### src/rtl/axi_rd_sched_if.sv
// Request-side bus of the read scheduler: per-port request inputs, granted request out to the
// read master, and the R channel monitor tap.
interface axi_rd_sched_if #(
  parameter int NUM_PORTS       = 4,
  parameter int AXI_ID_WIDTH    = 4,
  parameter int AXI_ADDR_WIDTH  = 32,
  parameter int AXI_LEN_WIDTH   = 8,
  parameter int AXI_SIZE_WIDTH  = 3,
  parameter int AXI_BURST_WIDTH = 2
);
  logic [NUM_PORTS-1:0]                 port_req_valid;
  logic [NUM_PORTS-1:0]                 port_req_ready;
  logic [NUM_PORTS*AXI_ADDR_WIDTH-1:0]  port_req_addr;
  logic [NUM_PORTS*AXI_LEN_WIDTH-1:0]   port_req_len;
  logic [NUM_PORTS*AXI_SIZE_WIDTH-1:0]  port_req_size;
  logic [NUM_PORTS*AXI_BURST_WIDTH-1:0] port_req_burst;

  logic                       user_req_valid;
  logic                       user_req_ready;
  logic [AXI_ID_WIDTH-1:0]    user_req_id;
  logic [AXI_ADDR_WIDTH-1:0]  user_req_addr;
  logic [AXI_LEN_WIDTH-1:0]   user_req_len;
  logic [AXI_SIZE_WIDTH-1:0]  user_req_size;
  logic [AXI_BURST_WIDTH-1:0] user_req_burst;

  logic                       mon_rvalid;
  logic                       mon_rready;
  logic                       mon_rlast;
  logic [AXI_ID_WIDTH-1:0]    mon_rid;

  modport slave (
    input  port_req_valid, port_req_addr, port_req_len, port_req_size, port_req_burst,
    output port_req_ready,
    output user_req_valid, user_req_id, user_req_addr, user_req_len, user_req_size, user_req_burst,
    input  user_req_ready,
    input  mon_rvalid, mon_rready, mon_rlast, mon_rid
  );

  modport master (
    output port_req_valid, port_req_addr, port_req_len, port_req_size, port_req_burst,
    input  port_req_ready,
    input  user_req_valid, user_req_id, user_req_addr, user_req_len, user_req_size, user_req_burst,
    output user_req_ready,
    output mon_rvalid, mon_rready, mon_rlast, mon_rid
  );
endinterface

### src/rtl/axi_rd_sched.sv
// Round-robin read request scheduler with per-port outstanding limits and completion pulses.
// Define AXI_RD_SCHED_PRIO_EN to give port 0 strict priority over the round-robin ports.
module axi_rd_sched #(
  parameter int NUM_PORTS       = 4,
  parameter int PORT_OST_MAX    = 4,
  parameter int AXI_ID_WIDTH    = 4,
  parameter int AXI_ADDR_WIDTH  = 32,
  parameter int AXI_LEN_WIDTH   = 8,
  parameter int AXI_SIZE_WIDTH  = 3,
  parameter int AXI_BURST_WIDTH = 2,
  parameter int PORT_W          = $clog2(NUM_PORTS),
  parameter int CNT_W           = $clog2(PORT_OST_MAX + 1)
) (
  input  logic                       clk,
  input  logic                       rst,
  axi_rd_sched_if.slave              bus,
  output logic [NUM_PORTS-1:0]       port_done,
  output logic [NUM_PORTS*CNT_W-1:0] port_ost_cnt,
  output logic                       err_underflow
);
  localparam logic [AXI_SIZE_WIDTH-1:0]  AXI_SIZE_1_BYTE = '0;
  localparam logic [AXI_BURST_WIDTH-1:0] AXI_BURST_INCR  = AXI_BURST_WIDTH'(1);
  localparam logic [CNT_W-1:0]           OST_MAX         = CNT_W'(PORT_OST_MAX);
  localparam logic [PORT_W:0]            NUM_P           = (PORT_W+1)'(NUM_PORTS);

  typedef enum logic {EMPTY, FULL} stage_t;
  stage_t state, state_nxt;

  logic [PORT_W-1:0]          rr_ptr;
  logic [CNT_W-1:0]           cnt [NUM_PORTS];
  logic [NUM_PORTS-1:0]       elig, gnt, cpl, dec;
  logic                       can_accept, grant, found, upd_ptr, r_last;
  logic [PORT_W-1:0]          win;
  logic [PORT_W:0]            idx;

  logic [AXI_ADDR_WIDTH-1:0]  sel_addr, addr_q;
  logic [AXI_LEN_WIDTH-1:0]   sel_len, len_q;
  logic [AXI_SIZE_WIDTH-1:0]  sel_size, size_q;
  logic [AXI_BURST_WIDTH-1:0] sel_burst, burst_q;
  logic [AXI_ID_WIDTH-1:0]    id_q;
  logic                       unused_rid;

  assign unused_rid = ^bus.mon_rid;
  assign r_last     = bus.mon_rvalid & bus.mon_rready & bus.mon_rlast;
  assign can_accept = (state == EMPTY) || bus.user_req_ready;

  always_comb begin
    for (int i = 0; i < NUM_PORTS; i++) begin
      elig[i] = bus.port_req_valid[i] && (cnt[i] < OST_MAX);
      cpl[i]  = r_last && (bus.mon_rid[PORT_W-1:0] == PORT_W'(i));
      dec[i]  = cpl[i] && (cnt[i] != '0);
    end
  end

  // Search starts at rr_ptr; a port-0 priority win leaves the pointer alone.
  always_comb begin
    win     = '0;
    found   = 1'b0;
    upd_ptr = 1'b0;
    idx     = '0;
`ifdef AXI_RD_SCHED_PRIO_EN
    if (elig[0]) begin
      found = 1'b1;
    end
`endif
    for (int k = 0; k < NUM_PORTS; k++) begin
      idx = {1'b0, rr_ptr} + (PORT_W+1)'(k);
      if (idx >= NUM_P) idx = idx - NUM_P;
      if (!found && elig[idx[PORT_W-1:0]]) begin
        win     = idx[PORT_W-1:0];
        found   = 1'b1;
        upd_ptr = 1'b1;
      end
    end
  end

  assign grant = found && can_accept && !rst;

  always_comb begin
    gnt       = '0;
    sel_addr  = '0;
    sel_len   = '0;
    sel_size  = '0;
    sel_burst = '0;
    for (int i = 0; i < NUM_PORTS; i++) begin
      gnt[i] = grant && (win == PORT_W'(i));
      if (win == PORT_W'(i)) begin
        sel_addr  = bus.port_req_addr[i*AXI_ADDR_WIDTH +: AXI_ADDR_WIDTH];
        sel_len   = bus.port_req_len[i*AXI_LEN_WIDTH +: AXI_LEN_WIDTH];
        sel_size  = bus.port_req_size[i*AXI_SIZE_WIDTH +: AXI_SIZE_WIDTH];
        sel_burst = bus.port_req_burst[i*AXI_BURST_WIDTH +: AXI_BURST_WIDTH];
      end
    end
  end

  assign bus.port_req_ready = gnt;

  always_comb begin
    state_nxt = state;
    case (state)
      EMPTY: if (grant) state_nxt = FULL;
      FULL:  if (bus.user_req_ready && !grant) state_nxt = EMPTY;
    endcase
  end

  always_ff @(posedge clk or posedge rst) begin
    if (rst) begin
      state   <= EMPTY;
      rr_ptr  <= '0;
      id_q    <= '0;
      addr_q  <= '0;
      len_q   <= '0;
      size_q  <= AXI_SIZE_1_BYTE;
      burst_q <= AXI_BURST_INCR;
    end else begin
      state <= state_nxt;
      // Payload only loads on a grant, so it holds while valid waits for ready.
      if (grant) begin
        id_q    <= AXI_ID_WIDTH'(win);
        addr_q  <= sel_addr;
        len_q   <= sel_len;
        size_q  <= sel_size;
        burst_q <= sel_burst;
        if (upd_ptr) begin
          rr_ptr <= (win == PORT_W'(NUM_PORTS - 1)) ? '0 : win + PORT_W'(1);
        end
      end
    end
  end

  always_ff @(posedge clk or posedge rst) begin
    if (rst) begin
      for (int i = 0; i < NUM_PORTS; i++) cnt[i] <= '0;
      port_done     <= '0;
      err_underflow <= 1'b0;
    end else begin
      port_done <= dec;
      if ((cpl & ~dec) != '0) err_underflow <= 1'b1;
      for (int i = 0; i < NUM_PORTS; i++) begin
        if (gnt[i] && !dec[i]) cnt[i] <= cnt[i] + CNT_W'(1);
        else if (!gnt[i] && dec[i]) cnt[i] <= cnt[i] - CNT_W'(1);
      end
    end
  end

  always_comb begin
    for (int i = 0; i < NUM_PORTS; i++) port_ost_cnt[i*CNT_W +: CNT_W] = cnt[i];
  end

  assign bus.user_req_valid = (state == FULL);
  assign bus.user_req_id    = id_q;
  assign bus.user_req_addr  = addr_q;
  assign bus.user_req_len   = len_q;
  assign bus.user_req_size  = size_q;
  assign bus.user_req_burst = burst_q;
endmodule
### src/flat_wrapper.sv
// flat-port wrapper written by rule: the top's interface ports become plain ports
module axi_rd_sched_flat 
#(
  parameter int NUM_PORTS       = 4,
  parameter int PORT_OST_MAX    = 4,
  parameter int AXI_ID_WIDTH    = 4,
  parameter int AXI_ADDR_WIDTH  = 32,
  parameter int AXI_LEN_WIDTH   = 8,
  parameter int AXI_SIZE_WIDTH  = 3,
  parameter int AXI_BURST_WIDTH = 2,
  parameter int PORT_W          = $clog2(NUM_PORTS),
  parameter int CNT_W           = $clog2(PORT_OST_MAX + 1)
)
  (clk, rst, port_done, port_ost_cnt, err_underflow, bus_port_req_valid, bus_port_req_addr, bus_port_req_len, bus_port_req_size, bus_port_req_burst, bus_port_req_ready, bus_user_req_valid, bus_user_req_id, bus_user_req_addr, bus_user_req_len, bus_user_req_size, bus_user_req_burst, bus_user_req_ready, bus_mon_rvalid, bus_mon_rready, bus_mon_rlast, bus_mon_rid);
  axi_rd_sched_if #(.NUM_PORTS(NUM_PORTS), .AXI_ID_WIDTH(AXI_ID_WIDTH), .AXI_ADDR_WIDTH(AXI_ADDR_WIDTH), .AXI_LEN_WIDTH(AXI_LEN_WIDTH), .AXI_SIZE_WIDTH(AXI_SIZE_WIDTH), .AXI_BURST_WIDTH(AXI_BURST_WIDTH)) bus_i ();
  input  logic clk;
  input  logic rst;
  output logic [NUM_PORTS-1:0] port_done;
  output logic [NUM_PORTS*CNT_W-1:0] port_ost_cnt;
  output logic err_underflow;
  input wire logic [$bits(bus_i.port_req_valid)-1:0] bus_port_req_valid;
  input wire logic [$bits(bus_i.port_req_addr)-1:0] bus_port_req_addr;
  input wire logic [$bits(bus_i.port_req_len)-1:0] bus_port_req_len;
  input wire logic [$bits(bus_i.port_req_size)-1:0] bus_port_req_size;
  input wire logic [$bits(bus_i.port_req_burst)-1:0] bus_port_req_burst;
  output wire logic [$bits(bus_i.port_req_ready)-1:0] bus_port_req_ready;
  output wire logic [$bits(bus_i.user_req_valid)-1:0] bus_user_req_valid;
  output wire logic [$bits(bus_i.user_req_id)-1:0] bus_user_req_id;
  output wire logic [$bits(bus_i.user_req_addr)-1:0] bus_user_req_addr;
  output wire logic [$bits(bus_i.user_req_len)-1:0] bus_user_req_len;
  output wire logic [$bits(bus_i.user_req_size)-1:0] bus_user_req_size;
  output wire logic [$bits(bus_i.user_req_burst)-1:0] bus_user_req_burst;
  input wire logic [$bits(bus_i.user_req_ready)-1:0] bus_user_req_ready;
  input wire logic [$bits(bus_i.mon_rvalid)-1:0] bus_mon_rvalid;
  input wire logic [$bits(bus_i.mon_rready)-1:0] bus_mon_rready;
  input wire logic [$bits(bus_i.mon_rlast)-1:0] bus_mon_rlast;
  input wire logic [$bits(bus_i.mon_rid)-1:0] bus_mon_rid;
  assign bus_i.port_req_valid = bus_port_req_valid;
  assign bus_i.port_req_addr = bus_port_req_addr;
  assign bus_i.port_req_len = bus_port_req_len;
  assign bus_i.port_req_size = bus_port_req_size;
  assign bus_i.port_req_burst = bus_port_req_burst;
  assign bus_port_req_ready = bus_i.port_req_ready;
  assign bus_user_req_valid = bus_i.user_req_valid;
  assign bus_user_req_id = bus_i.user_req_id;
  assign bus_user_req_addr = bus_i.user_req_addr;
  assign bus_user_req_len = bus_i.user_req_len;
  assign bus_user_req_size = bus_i.user_req_size;
  assign bus_user_req_burst = bus_i.user_req_burst;
  assign bus_i.user_req_ready = bus_user_req_ready;
  assign bus_i.mon_rvalid = bus_mon_rvalid;
  assign bus_i.mon_rready = bus_mon_rready;
  assign bus_i.mon_rlast = bus_mon_rlast;
  assign bus_i.mon_rid = bus_mon_rid;
  axi_rd_sched #(.NUM_PORTS(NUM_PORTS), .PORT_OST_MAX(PORT_OST_MAX), .AXI_ID_WIDTH(AXI_ID_WIDTH), .AXI_ADDR_WIDTH(AXI_ADDR_WIDTH), .AXI_LEN_WIDTH(AXI_LEN_WIDTH), .AXI_SIZE_WIDTH(AXI_SIZE_WIDTH), .AXI_BURST_WIDTH(AXI_BURST_WIDTH), .PORT_W(PORT_W), .CNT_W(CNT_W)) u_core (.clk(clk), .rst(rst), .bus(bus_i), .port_done(port_done), .port_ost_cnt(port_ost_cnt), .err_underflow(err_underflow));
endmodule
### config.mk
export PLATFORM = asap7
export DESIGN_NAME = axi_rd_sched_flat
export DESIGN_NICKNAME = d
export VERILOG_FILES = /design/src/rtl/axi_rd_sched_if.sv /design/src/rtl/axi_rd_sched.sv /design/src/flat_wrapper.sv
export SDC_FILE = /design/constraint.sdc
export NUM_CORES = 1
export LEC_CHECK = 0
export ABC_AREA = 1
export BUFFER_PORTS_ARGS = -buffer_cell BUFx2_ASAP7_75t_R
export CORE_MARGIN = 0.75
export CORE_UTILIZATION = 25
export CORNER = TC
export CTS_BUF_LIST = BUFx4_ASAP7_75t_R BUFx8_ASAP7_75t_R
export CTS_CLUSTER_SIZE = 30
export DETAILED_ROUTE_END_ITERATION = 7
export GPL_TIMING_DRIVEN = 0
export MAX_ROUTING_LAYER = M5
export PLACE_DENSITY = 0.55
export SKIP_LAST_GASP = 1
export SLEW_MARGIN = 15
export SYNTH_ARGS = -nofsm -noshare
export SYNTH_HDL_FRONTEND = slang
export SYNTH_SLANG_ARGS = --single-unit
### constraint.sdc
# times in ps, capacitances in fF
create_clock -name clk -period 660 [get_ports clk]
set_input_delay 132 -clock clk [delete_from_list [all_inputs] [get_ports clk]]
set_output_delay 132 -clock clk [all_outputs]
set_load 2 [all_outputs]
==> metrics.md, run 1 <==
| Metric | Value |
|---|---|
| Global Route M3 Usage | 15.6% |
| Detailed Place HPWL | 2080 um |
| Global route overflow | 0 |
| Worst-path clk slew | around 25 ps |
| Residual DRC | 0 |
| Critical path class | register to output port |
| Crit-path most repeated cell | BUFx3 |
| Initial core utilization | 25.3% |
| M3 WL | 1110 um |
| Worst-Skew Late Latency | 65 ps |
| Fmax | 1720 MHz |
| WL per Instance | around 2.4 um |
| Dpl ws | between 90 and 100 ps |
| Max clock buf depth | 2 |
| Worst EP required | 528 ps |
| MaxCap Viol Count | 0 |
| Total number of vias | roughly 6,800 |
| Yosys warns | 1 |
| Register area share after synthesis | between 30 and 40% |
| Post-CTS sizing | 0 |
| Hold crit path type | register to register |
| WL M4 | 285 um |
| TritonCTS clock tree | done |
| Drt via density | between 6 and 7 |
| Crit end category | output port |
| Ys flop type | DFFASRHQNx1 |
| Worst slew pin tran | ~100 ps |
| Worst-path cell chain | BUFx12f -> XOR2x2 -> AO21x1 -> NAND2x1 -> NAND3x1 -> NAND2x2 -> BUFx3 -> BUFx3 -> NOR2x1 -> BUFx2 |
| Flip-flop and latch area | 25.4 sq um |
| Inserted Clock Buffers | 9 |
| Vias in the first global route | 6,654 |
| Worst Setup Start Kind | register |
| Postcts setup bufs | 0 |
| Tmin final | 583 ps |
| Crit path largest cell delay | roughly 77 ps |
| Min-Delay Startpoint | u_core.port_ost_cnt[4] |
| RSZ-0062 raised after global routing | false |
| GRT Util Overall | a little over a tenth |
| H-tree depth | 3 |
| Crit Path Max Fanout | 10 |
| Core Area | ~310 sq um |
| CP arrival | about 450 ps |
| Critical Path Source | u_core.rr_ptr[0] |
| Share of cells above drive strength 1 | ~44% |
| Final nets | roughly 1,100 |
| Buf/Inv on CP | 4 |
| First-pass GRT wire length | 3750 um |
| Slew headroom | 67.2% |
| GRT M4 Usage | 2.85% |
| Largest net degree at the start of global routing | 35 |
| Crit share post-route | between 80% and 90% |
| # diodes | 0 |
| Yosys reg bits | 67 |
| Port Buffer Count | 260 |
| DR iter-0 viols | 93 |
| Setup ws final | 77.4 ps |
| Number of clock sinks | 67 |
| Area of the multi-input gates | approximately 45 sq um |
| Synthesized area | 79.0 sq um |
| Area delta synth->final | 35.4% |
| Synth async-reset ratio | 100% |
| Die Area | roughly 370 sq um |
| Post-Syn Instances | 606 |
| Final hold vios | 0 |
| Post-Route Setup TNS | 0 ps |
| Worst Clk Skew | roughly 4.4 ps |
| FF-to-FF Start | u_core.rr_ptr[0] |
| Drt pass-1 iters | 3 |
| Mean Syn Cell Area | 0.130 sq um |
| Detail Route Antenna Nets | 0 |
| GPL Wtd Cong | 0.646 |
| Status | completed |
| CP delay by family, top | buffers and inverters |
| Final WL | 2590 um |
| Clock root buffer | BUFx4 |
| Height of the die | 19.3 um |
| Final Max Tran Viols | 0 |
| Row count | 65 |
| Cts hold-fix bufs | 0 |
| M2 WL | between 1000 and 1500 um |
| CP max-delay cell | DFFASRHQNx1 |
| Die width | 19.3 um |
| M2 Use GR | 19.8% |
| IO Pins | ~270 |
| Setup violators final | 0 |
| Fillers | 1,595 |
| Grt peak-use layer | M2 |
| Unique cell type count in the Yosys netlist | 36 |
synth_stat cells (4+ instances only):
| cell type | count | area, sq um |
|---|---|---|
| INVx1 | 84 | 3.67 |
| NAND2x1 | 51 | 4.46 |
| DFFASRHQNx1 | 67 | 25.4 |
| INVx2 | 4 | 0.233 |
| BUFx6f | 8 | 1.17 |
| AOI21x1 | 109 | 12.7 |
| AO21x1 | 9 | 0.787 |
| AND3x1 | 38 | 3.32 |
| AOI211x1 | 16 | 2.80 |
| XOR2x2 | 5 | 0.802 |
| NOR2x1 | 19 | 1.66 |
| AOI22x1 | 30 | 4.37 |
| OAI21x1 | 17 | 1.98 |
| NOR2x2 | 5 | 0.729 |
| BUFx2 | 12 | 0.875 |
| AND2x2 | 79 | 6.91 |
| NAND2x2 | 4 | 0.583 |
| NAND3x1 | 7 | 1.12 |
| BUFx3 | 13 | 1.14 |
sequential cells by signal, summed over array words and instances, names as in the netlist:
signal and cells:
u_core.port_ost_cnt 12, u_core.bus.user_req_addr 32, u_core.bus.user_req_valid 1, u_core.err_underflow 1
u_core.bus.user_req_size 3, u_core.bus.user_req_burst 2, u_core.rr_ptr 2, u_core.bus.user_req_len 8
u_core.port_done 4, u_core.bus.user_req_id 2
per-stage QoR:
step           utilization (%)  cell area, sq um  cells  hold WS [ps]
2_1_floorplan                -              81.9    673          57.7
3_3_place_gp              33.6               105   1063          59.6
3_5_place_dp              33.8               105   1065          60.5
4_1_cts                   34.3               107   1081          59.6
5_1_grt                   34.3               107   1081          62.6
6_report                  34.3               107   1081          59.6
placed cells by master (no fill, tap or decap), types with 17 or more instances in the layout:
| master | synthesis | routed |
|---|---|---|
| AND2x2 | 79 | 79 |
| AND3x1 | 38 | 38 |
| AOI21x1 | 109 | 109 |
| AOI22x1 | 30 | 30 |
| BUFx2 | 12 | 272 |
| DFFASRHQNx1 | 67 | 67 |
| INVx1 | 84 | 83 |
| NAND2x1 | 51 | 51 |
| NOR2x1 | 19 | 19 |
| OAI21x1 | 17 | 17 |
| TIEHIx1 | 1 | 67 |
per-layer routing:
| metal | part of all wire, % | vias up |
|---|---|---|
| M3 | 43 | 439 |
| M1 | - | 2586 |
| M4 | 11 | 126 |
| M2 | 40 | 3693 |
| M5 | 5.6 | 0 |
| M7 | 0 | - |
| M6 | 0 | 0 |
kinds of logic (layout without fill, tap and decap cells):
family,after synthesis,count (layout),synth area share (%)
flip-flops,67,67,32.2
adder cells (fa/ha/maj),2,2,0.517
buffers and inverters,128,406,10.4
AO/OA/AOI/OAI,184,184,29.1
other,2,69,0.111
XOR/XNOR,9,9,1.88
AND/OR/NAND/NOR,214,214,25.8
worst reg2reg max path, stage by stage (launching register included):
cell and delay, ps:
DFFASRHQNx1 77, BUFx12f 31, AOI21x1 24, INVx2 17
NAND2x1 22, NAND2x1 16, OA21x2 29, OAI21x1 28
INVx3 34, NAND3x1 44, FAx1 53, AO21x1 31
OAI21x1 10
final cells by class:
cell class | instances | area share [%]
tie | 69 | 2.82
sequential | 67 | 23.8
buffer | 38 | 3.90
timing repair buffer | 262 | 18.3
clock buffer | 10 | 1.02
multi-input combinational | 409 | 42.3
inverter | 90 | 3.83
tap | 130 | 3.55
clock inverter | 6 | 0.450
final timing paths:
check,cells after the start,slack (ps),end
max in group asynchronous,3,539,u_core.bus.user_req_burst[0]
worst min register to register,1,60,u_core.port_ost_cnt[4]
worst max register to register,12,227,u_core.port_ost_cnt[4]
worst min-delay path,1,60,u_core.port_ost_cnt[4]
min in group asynchronous,3,87,u_core.bus.user_req_addr[0]
worst max-delay path,10,77,bus_port_req_ready[0]
Power of run 1 is not shown: default switching activity piles up to over one toggle a cycle in this logic, so the estimate is an artifact.
==> run 2, diff against run 1 <==
CORE_ASPECT_RATIO = 1.25   (was unset)
PLACE_DENSITY = 0.47   (was 0.55)
==> metrics.md, run 2 (synthesis gave the netlist of run 1 again) <==
| Metric | Value |
|---|---|
| Detail Route Antenna Nets | 0 (unchanged) |
| Final hold vios | 0 (unchanged) |
| First-pass GRT wire length | 3850 um (was 3750 um) |
| Crit-path most repeated cell | BUFx3 (unchanged) |
| M3 WL | 1260 um (was 1110 um) |
| Post-CTS sizing | 0 (unchanged) |
| Worst-Skew Late Latency | 65 ps (about the same) |
| Tmin final | 578 ps (was 583 ps) |
| WL per Instance | 2.40 um (was 2.39 um) |
| Final WL | 2640 um (was 2590 um) |
| Critical path class | register to output port (unchanged) |
| Fillers | 1,706 (was 1,595) |
| Worst EP required | 528 ps (about the same) |
| Global route overflow | 0 (unchanged) |
| Vias in the first global route | 6,775 (was 6,654) |
| Worst-path cell chain | BUFx12f -> XOR2x2 -> AO21x1 -> NAND2x1 -> NAND3x1 -> NAND2x2 -> BUFx3 -> BUFx3 -> NOR2x1 -> BUFx2 (unchanged) |
| Final Max Tran Viols | 0 (unchanged) |
| Detailed Place HPWL | 2160 um (was 2080 um) |
| Hold crit path type | register to register (unchanged) |
| Slew headroom | 69.1% (was 67.2%) |
| TritonCTS clock tree | done (unchanged) |
| Commonest non-fill, non-tap cell in the layout | BUFx2 (unchanged) |
| Initial core utilization | 25.2% (was 25.3%) |
| CP max-delay cell | DFFASRHQNx1 (unchanged) |
| Most frequent cells in the layout | BUFx2 (272), AOI21x1 (109), INVx1 (83), AND2x2 (79) (unchanged) |
| Die Area | 372 sq um (was 371 sq um) |
| Fmax | 1730 MHz (was 1720 MHz) |
| Cts hold-fix bufs | 0 (unchanged) |
| Postcts setup bufs | 0 (unchanged) |
| IO Pins | 265 (unchanged) |
| # diodes | 0 (unchanged) |
| Inserted Clock Buffers | 9 (unchanged) |
| Final nets | 1,142 (unchanged) |
| Number of clock sinks | 67 (unchanged) |
| Worst-path clk slew | 25 ps (about the same) |
| GRT Util Overall | 11.2% (was 10.9%) |
| Largest net degree at the start of global routing | 26 (was 35) |
| Port Buffer Count | 260 (unchanged) |
| WL M4 | 178 um (was 285 um) |
| Worst Clk Skew | 4.29 ps (was 4.44 ps) |
| Crit share post-route | 87.6% (was 88.3%) |
| CP arrival | 446 ps (was 451 ps) |
| DR iter-0 viols | 56 (was 93) |
| Drt via density | 6.09 (was 6.33) |
| MaxCap Viol Count | 0 (unchanged) |
| Crit Path Max Fanout | 10 (unchanged) |
| Worst slew pin tran | 98.9 ps (was 105 ps) |
| Residual DRC | 0 (unchanged) |
| Worst Setup Start Kind | register (unchanged) |
| GPL Wtd Cong | 0.598 (was 0.646) |
| Status | completed (unchanged) |
| Core Area | 313 sq um (was 312 sq um) |
| Max reg flops | 32 (unchanged) |
| Total number of vias | 6,677 (was 6,844) |
| Drt pass-1 iters | 2 (was 3) |
| Die width | 17.4 um (was 19.3 um) |
| Setup violators final | 0 (unchanged) |
| Share of cells above drive strength 1 | 44.3% (unchanged) |
| Row count | 73 (was 65) |
| Max clock buf depth | 2 (unchanged) |
| Area delta synth->final | 35.8% (was 35.4%) |
| H-tree depth | 3 (unchanged) |
| Crit path largest cell delay | 77 ps (about the same) |
| Crit end category | output port (unchanged) |
| M2 WL | 1030 um (was 1050 um) |
| RSZ-0062 raised after global routing | false (unchanged) |
| Height of the die | 21.4 um (was 19.3 um) |
| Worst hold slack | 59.1 ps (was 59.6 ps) |
| Clock root buffer | BUFx4 (unchanged) |
## run 2: cell types whose count changed in the layout (fill, tap and decap cells not counted), sizes merged
cell and change:
BUF -1, INV +1
## run 2: path summary, 6_finish.rpt
| kind | end | slack (ps) | cells after the start | start |
|---|---|---|---|---|
| max in group asynchronous | u_core.bus.user_req_addr[24] | 479 | 4 | rst |
| hold / removal | u_core.port_ost_cnt[4] | 59 | 1 | u_core.port_ost_cnt[4] |
| min in group asynchronous | u_core.port_ost_cnt[9] | 79 | 2 | rst |
| setup reg to reg | u_core.port_ost_cnt[5] | 229 | 12 | u_core.rr_ptr[0] |
| hold reg to reg | u_core.port_ost_cnt[4] | 59 | 1 | u_core.port_ost_cnt[4] |
| setup / recovery | bus_port_req_ready[0] | 82 | 10 | u_core.rr_ptr[0] |
## run 2: per-layer routing
metal,part of all wire [%],GRT usage (%)
M2,39,18.1
M5,6.5,3.72
M3,48,17.7
M7,0,-
M6,0,-
M4,6.8,2.63
## run 2: critical path, delay by kind of cell, from the launching register on
| kind | cells | cell delay, ps |
|---|---|---|
| AO/OA/AOI/OAI | 1 | 34 |
| flip-flops | 1 | 77 |
| buffers and inverters | 4 | 127 |
| XOR/XNOR | 1 | 42 |
| AND/OR/NAND/NOR | 4 | 92 |
## run 2: through the flow
stage          cells  TNS [ps]  setup WS [ps]  cell area [sq um]  utilization [%]
2_1_floorplan    673         0           26.1               81.9                -
3_3_place_gp    1079     -4249           -145                105             33.6
3_5_place_dp    1081         0           80.8                106             33.8
4_1_cts         1097         0           77.1                107             34.3
5_1_grt         1097         0           62.1                107             34.3
6_report        1097         0           82.1                107             34.3
## run 2: area by class of cell
cell class              count  area (sq um)  share of cell area [%]
multi-input cells         409          45.2                    42.2
plain buffers              38          4.17                    3.89
tie cells                  69          3.02                    2.81
clock inverters             7         0.525                   0.490
well taps                 146          4.26                    3.97
flip-flops and latches     67          25.4                    23.7
inverters                  90          4.10                    3.82
repair buffers            262          19.6                    18.3
clock buffers               9         0.919                   0.857
Power of run 2 is left out for the same reason.
==> run 3, diff against run 2 <==
CELL_PAD_IN_SITES_DETAIL_PLACEMENT = 0   (was unset)
CELL_PAD_IN_SITES_GLOBAL_PLACEMENT = 2   (was unset)
CORE_MARGIN = unset   (was 0.75)
PLACE_DENSITY = 0.7   (was 0.47)
==> metrics.md, run 3 (synthesis gave the netlist of run 1 again) <==
| Metric | Value |
|---|---|
| Cts hold-fix bufs | 0 (unchanged) |
| Most frequent cells in the layout | BUFx2 (272), AOI21x1 (109), INVx1 (83), AND2x2 (79) (unchanged) |
| Row count | 73 (unchanged) |
| Total number of vias | 6,724 (was 6,677) |
| Max reg flops | 32 (unchanged) |
| Initial core utilization | 25.3% (was 25.2%) |
| # diodes | 0 (unchanged) |
| DR iter-0 viols | 48 (was 56) |
| M2 Use GR | 18.2% (was 18.1%) |
| Hold crit path type | register to register (unchanged) |
| Crit path largest cell delay | 77 ps (about the same) |
| Worst EP required | 528 ps (about the same) |
| GPL Wtd Cong | 0.582 (was 0.598) |
| IO Pins | 265 (unchanged) |
| Drt pass-1 iters | 3 (was 2) |
| Die width | 17.9 um (was 17.4 um) |
| MaxCap Viol Count | 0 (unchanged) |
| FF-to-FF Start | u_core.rr_ptr[0] (unchanged) |
| Min-Delay Startpoint | u_core.port_ost_cnt[1] (was u_core.port_ost_cnt[4]) |
| Fmax | 1730 MHz (about the same) |
| GRT Util Overall | 11.0% (was 11.2%) |
| H-tree depth | 3 (unchanged) |
| Number of clock sinks | 67 (unchanged) |
| Tmin final | 579 ps (was 578 ps) |
| Height of the die | 21.9 um (was 21.4 um) |
| Reg2Reg Setup Slack | 226 ps (was 229 ps) |
| Crit share post-route | 87.8% (was 87.6%) |
| Post-CTS sizing | 0 (unchanged) |
| Postcts setup bufs | 0 (unchanged) |
| Worst hold slack | 59.2 ps (was 59.1 ps) |
| Residual DRC | 0 (unchanged) |
| Die Area | 391 sq um (was 372 sq um) |
| Max clock buf depth | 2 (unchanged) |
| Commonest non-fill, non-tap cell in the layout | BUFx2 (unchanged) |
| Crit Path Max Fanout | 10 (unchanged) |
| Global route overflow | 0 (unchanged) |
| Final hold vios | 0 (unchanged) |
| Critical path class | register to output port (unchanged) |
| Worst-path clk slew | 25 ps (about the same) |
| Share of cells above drive strength 1 | 44.2% (was 44.3%) |
| Worst Setup Start Kind | register (unchanged) |
| Slew headroom | 69.1% (about the same) |
| Worst slew pin tran | 98.8 ps (was 98.9 ps) |
| TritonCTS clock tree | done (unchanged) |
| Final nets | 1,142 (unchanged) |
| Worst-Skew Late Latency | 67 ps (was 65 ps) |
| Setup violators final | 0 (unchanged) |
| Drt via density | 6.14 (was 6.09) |
| Port Buffer Count | 260 (unchanged) |
| Final WL | 2740 um (was 2640 um) |
| Final Max Tran Viols | 0 (unchanged) |
| First-pass GRT wire length | 3980 um (was 3850 um) |
| CP arrival | 447 ps (was 446 ps) |
| Critical Path Source | u_core.rr_ptr[0] (unchanged) |
| Grt peak-use layer | M2 (unchanged) |
| Post-Route Setup TNS | 0 ps (unchanged) |
| Vias in the first global route | 6,696 (was 6,775) |
| RSZ-0062 raised after global routing | false (unchanged) |
| Worst Clk Skew | 5.16 ps (was 4.29 ps) |
| Finished Core Util | 34.3% (about the same) |
| Detail Route Antenna Nets | 0 (unchanged) |
| Core Area | 312 sq um (was 313 sq um) |
| Crit-path most repeated cell | BUFx3 (unchanged) |
| CP max-delay cell | DFFASRHQNx1 (unchanged) |
| Worst-path cell chain | BUFx12f -> XOR2x2 -> AO21x1 -> NAND2x1 -> NAND3x1 -> NAND2x2 -> BUFx3 -> BUFx3 -> NOR2x1 -> BUFx2 (unchanged) |
| Global Route M3 Usage | 16.5% (was 17.7%) |
| Crit end category | output port (unchanged) |
| GRT M4 Usage | 3.01% (was 2.63%) |
| Detailed Place HPWL | 2240 um (was 2160 um) |
| Largest net degree at the start of global routing | 33 (was 26) |
| Clock root buffer | BUFx4 (unchanged) |
| Status | completed (unchanged) |
| Area delta synth->final | 35.5% (was 35.8%) |
| Inserted Clock Buffers | 9 (unchanged) |
| WL per Instance | 2.50 um (was 2.40 um) |
==> run 3: critical path, delay by kind of cell (launching register included) <==
family	cells	cell delay [ps]
compound gates	1	34
xor+xnor	1	42
simple gates	4	93
flops	1	77
buf+inv	4	126
==> run 3: final timing paths <==
| check | cells after the start | endpoint |
|---|---|---|
| hold / removal | 1 | u_core.port_ost_cnt[1] |
| hold reg to reg | 1 | u_core.port_ost_cnt[1] |
| setup reg to reg | 13 | u_core.port_ost_cnt[5] |
| min in group asynchronous | 2 | u_core.bus.user_req_addr[2] |
| setup / recovery | 10 | bus_port_req_ready[0] |
| max in group asynchronous | 4 | u_core.port_ost_cnt[4] |
==> run 3: metrics by stage <==
stage	instance area (sq um)	setup WS [ps]	instances
CTS	107	78.7	1096
detailed placement	106	89.5	1081
global placement	105	-147	1079
global route	107	58.9	1096
floorplan	81.9	26.1	673
finish	107	80.7	1096
==> run 3: cell type report <==
type	count	area, sq um
Timing Repair Buffer	262	19.5
Inverter	90	4.10
Clock inverter	6	0.394
Clock buffer	9	0.919
Multi-Input combinational cell	409	45.2
Fill cell	1692	205
Tap cell	146	4.26
Tie cell	69	3.02
Sequential cell	67	25.4
Buffer	38	4.17
==> run 3: layer usage <==
metal / wire (um) / vias up
M3: 1250 / 379
M2: 1080 / 3618
M6: 0 / 0
M1: - / 2584
M5: 185 / 0
M4: 230 / 143
M7: 0 / -
Power of run 3 is left out for the same reason.
